## config.mk

```make
export PLATFORM = asap7
export DESIGN_NAME = xm23_pic
export DESIGN_NICKNAME = d
export VERILOG_FILES = /design/src/rtl/xm23_pic_pkg.sv /design/src/rtl/xm23_pic_arbiter.sv /design/src/rtl/xm23_pic.sv
export SDC_FILE = /design/constraint.sdc
export NUM_CORES = 1
export LEC_CHECK = 0
export CORE_MARGIN = 1
export CORE_UTILIZATION = 55
export CORNER = BC
export CTS_BUF_LIST = BUFx4_ASAP7_75t_R BUFx8_ASAP7_75t_R
export CTS_CLUSTER_DIAMETER = 5
export DETAILED_ROUTE_END_ITERATION = 10
export DONT_BUFFER_PORTS = 1
export PLACE_DENSITY = 0.73
export SLEW_MARGIN = 10
export SYNTH_ARGS = -nofsm -noshare
export SYNTH_HDL_FRONTEND = slang
export SYNTH_HIERARCHICAL = 1
export SYNTH_MINIMUM_KEEP_SIZE = 0
export SYNTH_SLANG_ARGS = --single-unit
```

## constraint.sdc

```tcl
# times in ps, capacitances in fF
create_clock -name clk -period 623 [get_ports clk]
set_clock_uncertainty 15 [all_clocks]
set_input_delay 124.6 -clock clk [delete_from_list [all_inputs] [get_ports clk]]
set_output_delay 124.6 -clock clk [all_outputs]
set_load 3 [all_outputs]
```

## src/rtl/xm23_pic_pkg.sv

```systemverilog
`default_nettype none
// ============================================================================
//  Module  : xm23_pic_pkg
//  Purpose : Shared constants for the xm23 priority interrupt controller:
//            the FSM encoding, pic_in field positions and default device slots.
//  Rev     : 1.0  initial release
// ============================================================================
package xm23_pic_pkg;

    localparam logic [1:0] IDLE = 2'd0;
    localparam logic [1:0] REQ  = 2'd1;
    localparam logic [1:0] ACK  = 2'd2;

    localparam int IRQ_BIT  = 7;
    localparam int PRI_MSB  = 6;
    localparam int PRI_LSB  = 4;
    localparam int VECT_MSB = 3;
    localparam int VECT_LSB = 0;

    localparam int TMR = 0;
    localparam int KB  = 1;
    localparam int SCR = 2;
    localparam int TL  = 3;
    localparam int PB  = 4;

endpackage
`default_nettype wire

```

## src/rtl/xm23_pic_arbiter.sv

```systemverilog
`default_nettype none
// ============================================================================
//  Module  : xm23_pic_arbiter
//  Purpose : Combinational winner select over pending requests: highest
//            priority wins, ties resolved toward the lowest index.
//  Rev     : 1.0  initial release
// ============================================================================
module xm23_pic_arbiter #(
    parameter int N_DEV = 5
) (
    input  logic [N_DEV-1:0]   i_pending,
    input  logic [3*N_DEV-1:0] i_dev_pri,
    output logic               o_win_valid,
    output logic [3:0]         o_win_idx,
    output logic [2:0]         o_win_pri
);

    // Strictly-greater replacement while scanning upward keeps the lowest index on ties.
    always_comb begin
        o_win_valid = 1'b0;
        o_win_idx   = 4'd0;
        o_win_pri   = 3'd0;
        for (int i = 0; i < N_DEV; i++) begin
            if (i_pending[i] && (!o_win_valid || (i_dev_pri[3*i +: 3] > o_win_pri))) begin
                o_win_valid = 1'b1;
                o_win_idx   = 4'(i);
                o_win_pri   = i_dev_pri[3*i +: 3];
            end
        end
    end

endmodule
`default_nettype wire

```

## src/rtl/xm23_pic.sv

```systemverilog
`default_nettype none
// ============================================================================
//  Module  : xm23_pic
//  Purpose : Priority interrupt controller feeding the xm23_cpu control unit
//            over pic_in. Optional status ports under XM23_PIC_STATUS_EN.
//  Rev     : 1.0  initial release
// ============================================================================
module xm23_pic
    import xm23_pic_pkg::*;
#(
    parameter int N_DEV    = 5,
    parameter int VEC_BASE = 0
) (
    input  logic               clk,
    input  logic               rst,
    input  logic [N_DEV-1:0]   dev_req,
    input  logic [N_DEV-1:0]   dev_ie,
    input  logic [3*N_DEV-1:0] dev_pri,
    input  logic [2:0]         cur_pri,
    input  logic               pic_read,
    output logic [7:0]         pic_in,
    output logic               irq_taken
`ifdef XM23_PIC_STATUS_EN
    ,
    output logic [N_DEV-1:0]   pic_pending,
    output logic               pic_busy
`endif
);

    localparam logic [3:0] c_vec_base = 4'(VEC_BASE);

    logic [N_DEV-1:0] r_req_d;
    logic [N_DEV-1:0] r_pending;
    logic [1:0]       r_state;
    logic [3:0]       r_gnt_idx;
    logic [7:0]       r_pic_in;
    logic             r_irq_taken;

    logic [N_DEV-1:0] w_pend_nxt;
    logic             w_ack;
    logic             w_gnt_live;
    logic             w_win_valid;
    logic [3:0]       w_win_idx;
    logic [2:0]       w_win_pri;
    logic [3:0]       w_vect;

    xm23_pic_arbiter #(
        .N_DEV (N_DEV)
    ) u_arbiter (
        .i_pending   (r_pending),
        .i_dev_pri   (dev_pri),
        .o_win_valid (w_win_valid),
        .o_win_idx   (w_win_idx),
        .o_win_pri   (w_win_pri)
    );

    assign w_vect = w_win_idx + c_vec_base;
    assign w_ack  = (r_state == REQ) && pic_read;

    // Set is applied last so a fresh edge survives a same-cycle clear.
    always_comb begin
        w_pend_nxt = r_pending;
        w_gnt_live = 1'b0;
        for (int i = 0; i < N_DEV; i++) begin
            if ((r_gnt_idx == 4'(i)) && r_pending[i])
                w_gnt_live = 1'b1;
            if (!dev_ie[i] || (w_ack && (r_gnt_idx == 4'(i))))
                w_pend_nxt[i] = 1'b0;
            if (dev_req[i] && !r_req_d[i] && dev_ie[i])
                w_pend_nxt[i] = 1'b1;
        end
    end

    always_ff @(posedge clk) begin
        if (rst) begin
            r_req_d     <= '0;
            r_pending   <= '0;
            r_state     <= IDLE;
            r_gnt_idx   <= 4'd0;
            r_pic_in    <= 8'h00;
            r_irq_taken <= 1'b0;
        end else begin
            r_req_d     <= dev_req;
            r_pending   <= w_pend_nxt;
            r_irq_taken <= 1'b0;
            case (r_state)
                IDLE: begin
                    if (w_win_valid && (w_win_pri > cur_pri)) begin
                        r_gnt_idx <= w_win_idx;
                        r_pic_in  <= {1'b1, w_win_pri, w_vect};
                        r_state   <= REQ;
                    end
                end
                REQ: begin
                    if (pic_read) begin
                        r_pic_in    <= 8'h00;
                        r_irq_taken <= 1'b1;
                        r_state     <= ACK;
                    end else if (!w_gnt_live) begin
                        r_pic_in <= 8'h00;
                        r_state  <= IDLE;
                    end
                end
                ACK: begin
                    if (!pic_read)
                        r_state <= IDLE;
                end
                default: begin
                    r_pic_in <= 8'h00;
                    r_state  <= IDLE;
                end
            endcase
        end
    end

    assign pic_in    = r_pic_in;
    assign irq_taken = r_irq_taken;

`ifdef XM23_PIC_STATUS_EN
    assign pic_pending = r_pending;
    assign pic_busy    = (r_state != IDLE);
`endif

endmodule
`default_nettype wire

```

# Yosys cells after proc, flatten, opt, wreduce, memory -nomap -nowiden
# Index checks and enable logic that the tools add are counted.
# Widths: inputs -> output; s select.
[totals]
word_cells = 125
input_bits = 31
ff_bits = 25
out_inout_bits = 9
[classes]
bitwise = 2
magnitude_cmp = 5
mux = 39
eq_ne = 9
n_reduce_logical = 60
[op_table]
columns = ["operator", "n"]
rows = [
  ["$logic_and 1x1->1", 26],
  ["$mux 8", 3],
  ["$pmux 8 s3", 1],
  ["$mux 1", 22],
  ["$mux 3", 6],
  ["$gt 3x3->1", 5],
  ["$logic_not 1->1", 14],
  ["$mux 2", 6],
  ["$reduce_bool 2->1", 5],
  ["$logic_or 1x1->1", 9],
  ["$eq 4x2->1 const B", 2],
  ["$pmux 2 s3", 1],
  ["$reduce_and 3->1", 2],
  ["$eq 4x1->1 const B", 1],
  ["$eq 4x3->1 const B", 1],
  ["$logic_not 4->1", 1],
  ["$ne 2x2->1 const B", 2],
  ["$ne 3x3->1 const B", 1],
  ["$eq 2x1->1 const B", 1],
  ["$eq 2x2->1 const B", 1],
  ["$logic_not 2->1", 1],
  ["$not 1->1", 2],
  ["$reduce_and 2->1", 1],
  ["$reduce_or 2->1", 1],
]

# Depth between registers and ports, before layout
# Gate-level depths: netlist (run 1).
[logic_depth]
depth_word = 21
ltp_mapped = 19
depth_no_buf = 18

# Hierarchy
# Netlist (run 1), hierarchy kept.
[modules_own_cells]
columns = ["module", "seq_area_each_um2", "instances", "cells_each", "area_per_inst_um2"]
rows = [
  ["xm23_pic", 7.290, 1, 138, 17.292],
  ["xm23_pic_arbiter", 0.000, 1, 122, 12.699],
]

# Worst setup path before layout (run 1)
# No wires, ideal clock.
[synth_timing]
path_type = "input-to-reg"
startpoint = "input port dev_pri[1]"
endpoint = "register r_gnt_idx[3]"
path_stages = 18
n_path_buf = 1
path_slack_ps = 107.3
setup_ps = 15.2
arrival_ps = 485.5
required_time_ps = 592.8
path_cell_list = "NAND2x1 OA211x2 OA211x2 AO21x1 AO31x2 AOI22x1 AND3x2 AO21x2 AOI211x1 OA211x2 AOI211x1 INVx1 OA31x2 OA21x2 OR3x1 BUFx2 NAND2x1 OA211x2"
[synth_between]
elab_chain_cells = 20
word_cells_on_any_way = 27
classes_between = "5 x order compare; 9 x mux; 13 x reduce/logical"
[synth_rtl]
columns = ["element", "line", "text"]
rows = [
  ["start: declaration", "xm23_pic.sv:18", "input logic [3*N_DEV-1:0] dev_pri,"],
  ["$mux 3 (*)", "xm23_pic_arbiter.sv:24", "if (i_pending[i] && (!o_win_valid || (i_dev_pri[3*i +: 3] > o_win_pri))) begin"],
  ["$gt 3x3->1", "xm23_pic_arbiter.sv:24", ""],
  ["$logic_or 1x1->1", "xm23_pic_arbiter.sv:24", ""],
  ["$logic_and 1x1->1", "xm23_pic_arbiter.sv:24", ""],
  ["$mux 3 or $mux 1 (tied branches)", "xm23_pic_arbiter.sv:24", ""],
  ["$gt 3x3->1 or $logic_not 1->1 (tied branches)", "xm23_pic_arbiter.sv:24", ""],
  ["$logic_or 1x1->1", "xm23_pic_arbiter.sv:24", ""],
  ["$logic_and 1x1->1", "xm23_pic_arbiter.sv:24", ""],
  ["[... 5 more ...]", "--", ""],
  ["$gt 3x3->1 or $logic_not 1->1 (tied branches)", "xm23_pic_arbiter.sv:24", ""],
  ["$logic_or 1x1->1", "xm23_pic_arbiter.sv:24", ""],
  ["$logic_and 1x1->1", "xm23_pic_arbiter.sv:24", ""],
  ["$mux 3 (*)", "xm23_pic_arbiter.sv:24", ""],
  ["named net w_win_pri[0]", "xm23_pic.sv:44", "logic [2:0] w_win_pri;"],
  ["$gt 3x3->1 (*)", "xm23_pic.sv:88", "if (w_win_valid && (w_win_pri > cur_pri)) begin"],
  ["$logic_and 1x1->1 (*)", "xm23_pic.sv:88", ""],
  ["$reduce_and 2->1 (no line) (*)", "--", ""],
  ["end signal: assignment", "xm23_pic.sv:89", "r_gnt_idx <= w_win_idx;"],
  ["end: declaration", "xm23_pic.sv:35", "logic [3:0] r_gnt_idx;"],
]
# Mark *: on every way through the listed nets, which the timed path passes. The rest lies on a longest branch.
# A chain may end at the register's enable or synchronous reset.

# Worst setup path in the final report (run 1)
[layout_timing]
startpoint = "input port dev_pri[0]"
endpoint = "register r_gnt_idx[3]"
# Same word-level chain as after synthesis.

==> impl_metrics.csv, run 1 <==
group,metric,value,unit
run_status,outcome,"finished, final reports clean",
critical_path,cp_data_arrival_time,504,ps
critical_path,crit_path_start_kind,"input pin",
place,detailed_place_hpwl,415,um
sta,whs,32.6,ps
power,leakage,19.1,nW
sta,timing.slew.headroom,0.777,
clocking,cts-hold-fix-buffers,0,
critical_path,timing.setup.critical_path_class,"in -> reg",
clocking,clk_pin_slew,21,ps
logic_synthesis,yosys_register_bits,25,
logic_synthesis,synth_largest_type_area_fraction,0.243,
routing,num_vias,2083,
place,placement.io_buffers,0,
worst_hold_path,hold_start,"r_req_d[3]$_SDFF_PP0_",
logic_synthesis,count_of_mapped_cells_out_of_synthesis,260,
die,start_util,0.560,
place,detailedPlace.worstSlack,89.7,ps
routing,routed-wl-m4,48,um
logic_synthesis,synthesis.nets,291,
critical_path,max_stage_delay,41,ps
worst_hold_path,min_path_cells,2,
logic_synthesis,synth.area.top_cells,"DFFHQNx1 (24%), NAND2x1 (7.0%), INVx1 (6.3%)",
sta,tightest_slew,71.4,ps
clocking,cts_setup_buffers,0,
routing,route.layer.m2.wl,192,um
layout,area.growth.synth_to_final,4.57,%
critical_path,worst_case_register_to_register_setup_slack,137,ps
critical_path,path_cells,"NAND2x2 -> OA211x2 -> OA211x2 -> AO21x1 -> AO31x2 -> AOI22x1 -> AND3x2 -> AO21x2 -> AOI211x1 -> OA211x2 -> AOI211x1 -> INVx1 -> OA31x2 -> OA21x2 -> OR3x1 -> NAND2x1 -> OA211x2",
sta,slew_viol_final,0,
sta,setup_repair_after_global_routing_missed_its_margin,"no",
place,place.gp.congestion,0.536,
layout,layout-drive-gt1-share,0.307,
clocking,cts-resized-gates,0,
power,p_total,0.154,mW
global_routing,grt_max_degree,17,
global_routing,track_usage,0.0699,
sta,final-setup-viol-count,0,
clocking,cts_max_level,1,
sta,final.period_utilization,0.781,
power,powerDensity,4900,mW/mm^2
job,cap_viol_max_count,0,
logic_synthesis,synthesis.yosys.warnings,33,
routing,detail_route.drc_violations,0,
die,coreArea,53.5,um^2
routing,m3_wirelength_from_detailed_routing,229,um
critical_path,endpoint_kind,"flip-flop",
layout,finalNetCount,289,
critical_path,crit_start,"dev_pri[0]",
die,chipHeight,9.38,um
global_routing,grt_pass1_wl,821,um
clocking,numCtsBuffers,3,
routing,detail_route.wl_per_cell,1.58,um
logic_synthesis,syn-cell-area,30.0,um^2
die,placementRows,27,
logic_synthesis,yosysSeqAreaShare,0.243,
sta,period_needed,487,ps
routing,drt_first_iter_violations,25,
worst_hold_path,min_path_type,"reg -> reg",
layout,layout.cells.most_common,"INVx1",
layout,mostFrequentLayoutCells,"INVx1 (43), DFFHQNx1 (25), NAND2x1 (24)",
worst_hold_path,min_delay_worst_endpoint,"r_pending[3]$_SDFFE_PP0P_",
global_routing,gr-total-overflow,0,
sta,timing.fmax,2050,MHz
layout,number_of_antenna_cells_inserted,0,
die,dieWidth,9.38,um
critical_path,worstRegToRegCells,18,
clocking,clock_sink_count,25,
sta,timing.final.hold_violations,0,
clocking,clk_latency,41,ps
die,die-area,88.1,um^2
clocking,cell_at_the_root_of_the_clock_tree,"BUFx4",
critical_path,cp.required,641,ps
critical_path,r2r_start,"r_pending[0]$_SDFFE_PP0P_",
clocking,cts_tree,"done",
layout,final.fill_count,303,
routing,drt-pass1-iter-count,3,
die,design.portCount,40,
routing,vias_per_cell,6.70,
global_routing,grt_pass1_vias,2063,
routing,wl,491,um
logic_synthesis,postSynthAreaPerCell,0.115,um^2
critical_path,worst_path_most_repeated_cell,"OA211x2",
logic_synthesis,synth.distinct_cells,37,
logic_synthesis,synth.largest_area_cell,"DFFHQNx1",
critical_path,worstPathMaxFanout,10,
routing,ant_nets,0,
critical_path,cp_slowest_cell,"OR3x1",
sta,timing.final.ws_setup,136,ps
critical_path,rr_endpoint,"r_gnt_idx[2]$_SDFFE_PP0P_",
clocking,clock_path_buffers,2,
sta,fin_setup_tns,0,ps
power,irDropWorstVdd,1.45,mV
## worst max-delay path by stage
| stage | endpoint | slack [ps] | cells after the start |
|---|---|---|---|
| 2_1_floorplan | r_gnt_idx[3]$_SDFFE_PP0P_ | 107 | 18 |
| 3_3_place_gp | r_gnt_idx[3]$_SDFFE_PP0P_ | 95 | 17 |
| 3_5_place_dp | r_gnt_idx[1]$_SDFFE_PP0P_ | 90 | 17 |
| 4_1_cts | r_gnt_idx[1]$_SDFFE_PP0P_ | 138 | 17 |
| 5_1_grt | r_gnt_idx[0]$_SDFFE_PP0P_ | 120 | 18 |
| 6_report | r_gnt_idx[3]$_SDFFE_PP0P_ | 136 | 17 |
## cells in the mapped netlist (all sizes together)
master  instances
AND4            2
TIELO           1
AOI22           2
NOR3            1
AO21           19
OR2             9
AOI211          4
AND3           21
AND2           12
AO31            3
AND5            3
AO221           1
INV            43
OA222           1
AO32            1
OAI21           3
AO211           5
XOR2            1
NOR2           15
BUF             7
OA22            3
OA31            2
OR3             7
DFFHQN         25
AOI21           4
NAND2          25
OA211          15
AO22            5
OR4             4
NAND3           3
OA21           13
## report_power, final
| part | switching, mW | internal [mW] |
|---|---|---|
| registers | 0.00366 | 0.0654 |
| clock network | 0.0181 | 0.0154 |
| logic | 0.0268 | 0.0242 |
## kinds of logic (layout without fill, tap and decap cells)
logic type,after synthesis,count (layout),share of synthesized area
DFF,25,25,0.243
xor gates and xnor gates,1,1,0.00535
and+or+nand+nor,102,102,0.316
buffers and inverters,50,47,0.0831
AOI/OAI and AO/OA,81,81,0.351
other,1,1,0.00146
## layer usage
metal,vias up,track usage,share of wire
M3,84,0.141,0.47
M4,20,0.0289,0.098
M2,1078,0.147,0.39
M1,901,-,-
M5,0,0.0219,0.041
M6,0,0,0
M7,-,0,0
## critical path, delay by kind of cell
| family | cells | cell delay [ps] |
|---|---|---|
| simple gates | 4 | 91 |
| compound gates | 12 | 274 |
| buf+inv | 1 | 11 |
## metrics by stage
stage | cells | util | instance area [um^2]
floorplan | 260 | - | 30.0
global placement | 307 | 0.578 | 31.0
detailed placement | 307 | 0.578 | 31.0
CTS | 311 | 0.586 | 31.4
global route | 311 | 0.586 | 31.4
finish | 311 | 0.586 | 31.4
## registers in the layout, summed over array words and instances (netlist names)
name and cells:
pic_in 8, r_pending 5, r_req_d 5, r_gnt_idx 4, r_state 2, irq_taken 1
## area by class of cell
cell class	instances	area, um^2	area share
clock buffers	4	0.408	0.0130
inverters	43	1.88	0.0600
multi-input cells	184	20.2	0.643
flip-flops and latches	25	7.29	0.232
well taps	54	1.57	0.0502
tie cells	1	0.0437	0.00139
(Power assumes the default switching activity.)
==> inputs of run 2 (changes only) <==
Settings changed: ABC_AREA from default to 1.
Clock period 623 ps to 450 ps, I/O delays scaled along.
==> impl_metrics.csv, run 2 <==
group,metric,value,unit
logic_synthesis,synthesis.nets,361,
clocking,cts_tree,"done",
critical_path,crit_path_start_kind,"flip-flop",
worst_hold_path,hold_start,"rst",
sta,timing.fmax,2070,MHz
logic_synthesis,count_of_mapped_cells_out_of_synthesis,330,
layout,final.fill_count,347,
global_routing,track_usage,0.0780,
layout,mostFrequentLayoutCells,"BUFx3 (54), INVx1 (48), AOI21x1 (48)",
clocking,cts-hold-fix-buffers,0,
run_status,failed_checks,"setup timing",
routing,route.layer.m2.wl,243,um
clocking,clock_sink_count,25,
logic_synthesis,yosys_register_bits,25,
run_status,outcome,"finished with violations",
routing,ant_nets,0,
sta,fin_setup_tns,-375,ps
logic_synthesis,synthesis.yosys.warnings,33,
place,placement.io_buffers,0,
die,start_util,0.566,
worst_hold_path,min_path_type,"in -> reg",
layout,fin_util,0.672,
sta,final-setup-viol-count,13,
critical_path,crit_start,"r_pending[0]$_SDFFE_PP0P_",
die,placementRows,30,
global_routing,grt_pass1_vias,2689,
critical_path,worst_path_most_repeated_cell,"OAI21x1",
clocking,clk_latency,41,ps
critical_path,timing.setup.critical_path_class,"reg -> reg",
layout,design_area,45.0,um^2
logic_synthesis,synth.distinct_cells,30,
layout,number_of_antenna_cells_inserted,0,
critical_path,cp_data_arrival_time,502,ps
die,design.portCount,40,
clocking,cell_at_the_root_of_the_clock_tree,"BUFx4",
routing,drt_first_iter_violations,42,
routing,routed-wl-m4,56,um
layout,layout.cells.most_common,"BUFx3",
power,powerDensity,5220,mW/mm^2
die,coreArea,66.9,um^2
logic_synthesis,ys_top_cells_by_count,"AOI21x1 (48), INVx1 (48), OAI21x1 (45), NAND2x1 (28), DFFHQNx1 (25)",
logic_synthesis,postSynthAreaPerCell,0.115,um^2
critical_path,r2r_start,"r_pending[0]$_SDFFE_PP0P_",
layout,largest_register_ffs,8,
logic_synthesis,yosysSeqAreaShare,0.192,
sta,slew_viol_final,0,
global_routing,gr-total-overflow,0,
die,dieWidth,10.3,um
critical_path,endpoint_kind,"flip-flop",
critical_path,max_stage_delay,40,ps
routing,wl,652,um
place,dpl-instance-area,43.4,um^2
logic_synthesis,synth_largest_type_area_fraction,0.192,
die,die-area,106,um^2
sta,timing.final.ws_setup,-33.8,ps
sta,period_needed,484,ps
sta,timing.slew.headroom,0.767,
sta,tightest_slew,74.6,ps
critical_path,cp_slowest_cell,"DFFHQNx1",
logic_synthesis,synth.largest_area_cell,"DFFHQNx1",
critical_path,cp.required,468,ps
routing,num_vias,2778,
layout,layout-drive-gt1-share,0.301,
die,chipHeight,10.3,um
routing,m3_wirelength_from_detailed_routing,324,um
clocking,clock_path_buffers,2,
global_routing,grt_pass1_wl,1130,um
logic_synthesis,synth_top_flop_cell,"DFFHQNx1",
routing,drt-pass1-iter-count,3,
sta,setup_repair_after_global_routing_missed_its_margin,"yes",
clocking,cts_max_level,1,
power,irDropWorstVdd,1.58,mV
layout,area.growth.synth_to_final,18.6,%
job,cap_viol_max_count,0,
logic_synthesis,synth.area.top_cells,"DFFHQNx1 (19%), AOI21x1 (15%), OAI21x1 (14%)",
routing,detail_route.drc_violations,0,
power,p_total,0.235,mW
clocking,numCtsBuffers,3,
power,leakage,30.2,nW
logic_synthesis,syn-cell-area,37.9,um^2
logic_synthesis,asyncSetResetFlopFracSynth,0,
layout,finalNetCount,418,
sta,timing.final.hold_violations,0,
sta,final.period_utilization,1.08,
routing,detail_route.wl_per_cell,1.46,um
routing,vias_per_cell,6.23,
place,detailed_place_hpwl,564,um
place,place.gp.congestion,0.540,
clocking,clk_pin_slew,20,ps
critical_path,worstPathMaxFanout,8,
global_routing,grt_max_degree,16,
## run 2: cell count changes in the layout (fill, tap and decap cells not counted), sizes merged, moves of 16 or more
cell and change:
BUF +63, AOI21 +44, OAI21 +42, INV +22, NAND3 +20, AO21 -16
## run 2: final cells by class
| class | count | area (um^2) | share of cell area |
|---|---|---|---|
| well taps | 60 | 1.75 | 0.0389 |
| clock inverters | 1 | 0.0583 | 0.00130 |
| flip-flops and latches | 25 | 7.29 | 0.162 |
| tie cells | 1 | 0.0437 | 0.000973 |
| clock buffers | 3 | 0.306 | 0.00681 |
| repair buffers | 64 | 6.18 | 0.137 |
| multi-input cells | 228 | 26.2 | 0.583 |
| inverters | 64 | 3.13 | 0.0697 |
## run 2: report_power, final
group	internal, mW	switching, mW
Clock	0.0169	0.0266
Sequential	0.0879	0.00263
Combinational	0.0447	0.0560
## run 2: final timing paths
check,cells past startpoint,slack (ps),endpoint
worst max-delay path,29,-34,pic_in[0]$_SDFFE_PP0P_
worst min-delay path,1,26,pic_in[3]$_SDFFE_PP0P_
worst max register to register,29,-34,pic_in[0]$_SDFFE_PP0P_
worst min register to register,2,32,r_pending[1]$_SDFFE_PP0P_
## run 2: repair_timing
item	4_1_cts	5_1_grt
endpoints found under the setup margin	13	13
pin swaps	11	7
resized for setup	3	0
setup buffers	8	4
## run 2: per-stage QoR
| stage | worst slack [ps] | hold WS, ps | instances |
|---|---|---|---|
| 4_1_cts | -31.9 | 25.4 | 442 |
| 5_1_grt | -55.3 | 25.0 | 446 |
| 3_5_place_dp | -68.7 | 31.6 | 430 |
| 2_1_floorplan | -75.9 | 30.6 | 330 |
| 6_report | -33.8 | 26.0 | 446 |
| 3_3_place_gp | -63.0 | 31.0 | 430 |
## run 2: routing by layer
metal / GRT usage / share of wire / up-vias
M7: 0 / 0 / -
M6: 0 / 0 / 0
M5: 0.0222 / 0.041 / 0
M3: 0.161 / 0.50 / 106
M1: - / - / 1186
M2: 0.165 / 0.37 / 1464
M4: 0.0288 / 0.086 / 22
## run 2: cells by family after synthesis
| group | count (synthesis) | synth area share |
|---|---|---|
| AO/OA/AOI/OAI | 103 | 0.316 |
| buffers and inverters | 76 | 0.116 |
| flip-flops | 25 | 0.192 |
| other | 1 | 0.00115 |
| AND/OR/NAND/NOR | 125 | 0.374 |
## run 2: critical path, delay by kind of cell, from the launching register on
family / cells / cell delay (ps)
compound gates: 14 / 211
buf+inv: 7 / 85
flops: 1 / 40
simple gates: 8 / 116
==> inputs of run 3 (changes only) <==
Settings changed: PLACE_DENSITY 0.73 to 0.79.
==> impl_metrics.csv, run 3 (synthesis gave the netlist of run 2 again) <==
group,metric,value,unit
run_status,outcome,"finished with violations",
run_status,failed_checks,"setup timing",
die,design.portCount,40,
worst_hold_path,min_delay_worst_endpoint,"pic_in[2]$_SDFFE_PP0P_",
die,coreArea,66.9,um^2
die,die-area,106,um^2
clocking,cts-hold-fix-buffers,0,
routing,routed-wl-m4,47,um
critical_path,crit_start,"r_pending[0]$_SDFFE_PP0P_",
clocking,clk_latency,40,ps
worst_hold_path,min_path_cells,1,
place,detailed_place_hpwl,584,um
sta,final-setup-viol-count,13,
clocking,clk_pin_slew,19,ps
layout,number_of_antenna_cells_inserted,0,
layout,layout.cells.most_common,"BUFx3",
global_routing,grt_pass1_vias,2695,
sta,setup_repair_after_global_routing_missed_its_margin,"yes",
clocking,cts_max_level,1,
routing,wl,662,um
place,place.detailed.instances,432,
place,place.gp.congestion,0.529,
layout,layout-drive-gt1-share,0.309,
routing,detail_route.drc_violations,0,
power,pwr-share-seq,0.383,
clocking,cts_tree,"done",
critical_path,endpoint_kind,"flip-flop",
layout,instances_no_fill,448,
routing,ant_nets,0,
global_routing,gr-total-overflow,0,
routing,num_vias,2743,
critical_path,cp_slowest_cell,"DFFHQNx1",
layout,finalNetCount,420,
power,powerDensity,5240,mW/mm^2
critical_path,timing.setup.critical_path_class,"reg -> reg",
place,dpl-instance-area,43.5,um^2
job,cap_viol_max_count,0,
critical_path,worstPathMaxFanout,8,
sta,timing.fmax,2070,MHz
routing,vias_per_cell,6.12,
layout,area.growth.synth_to_final,19.1,%
die,chipHeight,10.3,um
sta,timing.slew.headroom,0.770,
critical_path,max_stage_delay,40,ps
critical_path,worstRegToRegCells,29,
critical_path,cp_data_arrival_time,500,ps
routing,route.layer.m2.wl,247,um
die,start_util,0.566,
routing,detail_route.wl_per_cell,1.48,um
power,p_total,0.237,mW
place,placement.io_buffers,0,
power,pwr-share-clk,0.195,
critical_path,rr_endpoint,"pic_in[1]$_SDFFE_PP0P_",
power,power_frac_comb,0.422,
critical_path,critical_path_buf_inv_count,6,
die,dieWidth,10.3,um
critical_path,timing.critical_path.max_delay_family,"compound AO/OA/AOI/OAI gates",
sta,timing.final.ws_setup,-33.0,ps
routing,m3_wirelength_from_detailed_routing,340,um
routing,drt_first_iter_violations,93,
critical_path,cp.required,467,ps
power,power.switching_fraction,0.353,
clocking,cell_at_the_root_of_the_clock_tree,"BUFx4",
worst_hold_path,hold_start,"rst",
critical_path,r2r_start,"r_pending[0]$_SDFFE_PP0P_",
sta,period_needed,483,ps
clocking,clock_path_buffers,2,
sta,whs,26.8,ps
power,p_sw,0.0836,mW
layout,largest_register_ffs,8,
layout,design_area,45.2,um^2
global_routing,grt_pass1_wl,1140,um
sta,final.period_utilization,1.07,
sta,timing.final.hold_violations,0,
power,internal_power,0.153,mW
place,detailedPlace.worstSlack,-73.1,ps
die,placementRows,30,
power,irDropWorstVdd,1.43,mV
global_routing,track_usage,0.0783,
clocking,clock_sink_count,25,
power,leakage,30.4,nW
clocking,numCtsBuffers,3,
layout,final.fill_count,382,
global_routing,grt_max_degree,16,
critical_path,worst_path_most_repeated_cell,"OAI21x1",
routing,drt-pass1-iter-count,3,
sta,slew_viol_final,0,
layout,fin_util,0.675,
sta,fin_setup_tns,-359,ps
layout,mostFrequentLayoutCells,"BUFx3 (59), AOI21x1 (48), INVx1 (47)",
worst_hold_path,min_path_type,"in -> reg",
critical_path,crit_path_start_kind,"flip-flop",
critical_path,worst_case_register_to_register_setup_slack,-33,ps
sta,tightest_slew,73.6,ps
-- run 3: worst max-delay path by stage --
stage	to	slack, ps	cells past startpoint
after floorplan	pic_in[4]$_SDFFE_PP0P_	-76	29
after global placement	r_gnt_idx[2]$_SDFFE_PP0P_	-63	27
after detailed placement	r_gnt_idx[1]$_SDFFE_PP0P_	-73	27
after CTS	r_gnt_idx[1]$_SDFFE_PP0P_	-35	29
after global routing	pic_in[2]$_SDFFE_PP0P_	-54	29
final	pic_in[1]$_SDFFE_PP0P_	-33	29
-- run 3: layout make-up --
class | count | area (um^2) | area share
Sequential cell | 25 | 7.29 | 0.161
Clock buffer | 4 | 0.408 | 0.00904
Inverter | 64 | 3.15 | 0.0697
Tap cell | 60 | 1.75 | 0.0387
Timing Repair Buffer | 66 | 6.18 | 0.137
Tie cell | 1 | 0.0437 | 0.000969
Multi-Input combinational cell | 228 | 26.3 | 0.583
-- run 3: repair_timing --
| action | in CTS | in global routing |
|---|---|---|
| setup endpoints to repair | 13 | 13 |
| pin swaps | 10 | 4 |
| resized for setup | 3 | 2 |
| hold endpoints to repair | 0 | 0 |
| setup buffers | 7 | 5 |
-- run 3: worst reg2reg max path, delay by kind of cell (launching register included) --
family / cells / stage delay [ps]
compound gates: 13 / 205
buf+inv: 6 / 80
flops: 1 / 40
simple gates: 10 / 135
-- run 3: per-layer routing --
layer	part of all wire	up-vias	GRT usage
M1	-	1189	-
M2	0.37	1442	0.166
M3	0.51	88	0.166
M4	0.071	24	0.0266
M5	0.041	0	0.0191
M6	0	0	0
M7	0	-	0
-- run 3: power by group through the flow --
stage / Combinational (mW) / Sequential [mW] / Clock [mW]
finish: 0.0998 / 0.0907 / 0.0462
global placement: 0.0941 / 0.0938 / 0
detailed placement: 0.0954 / 0.0939 / 0
CTS: 0.0984 / 0.0907 / 0.0467
floorplan: 0.0768 / 0.0938 / 0
global route: 0.104 / 0.0908 / 0.0491
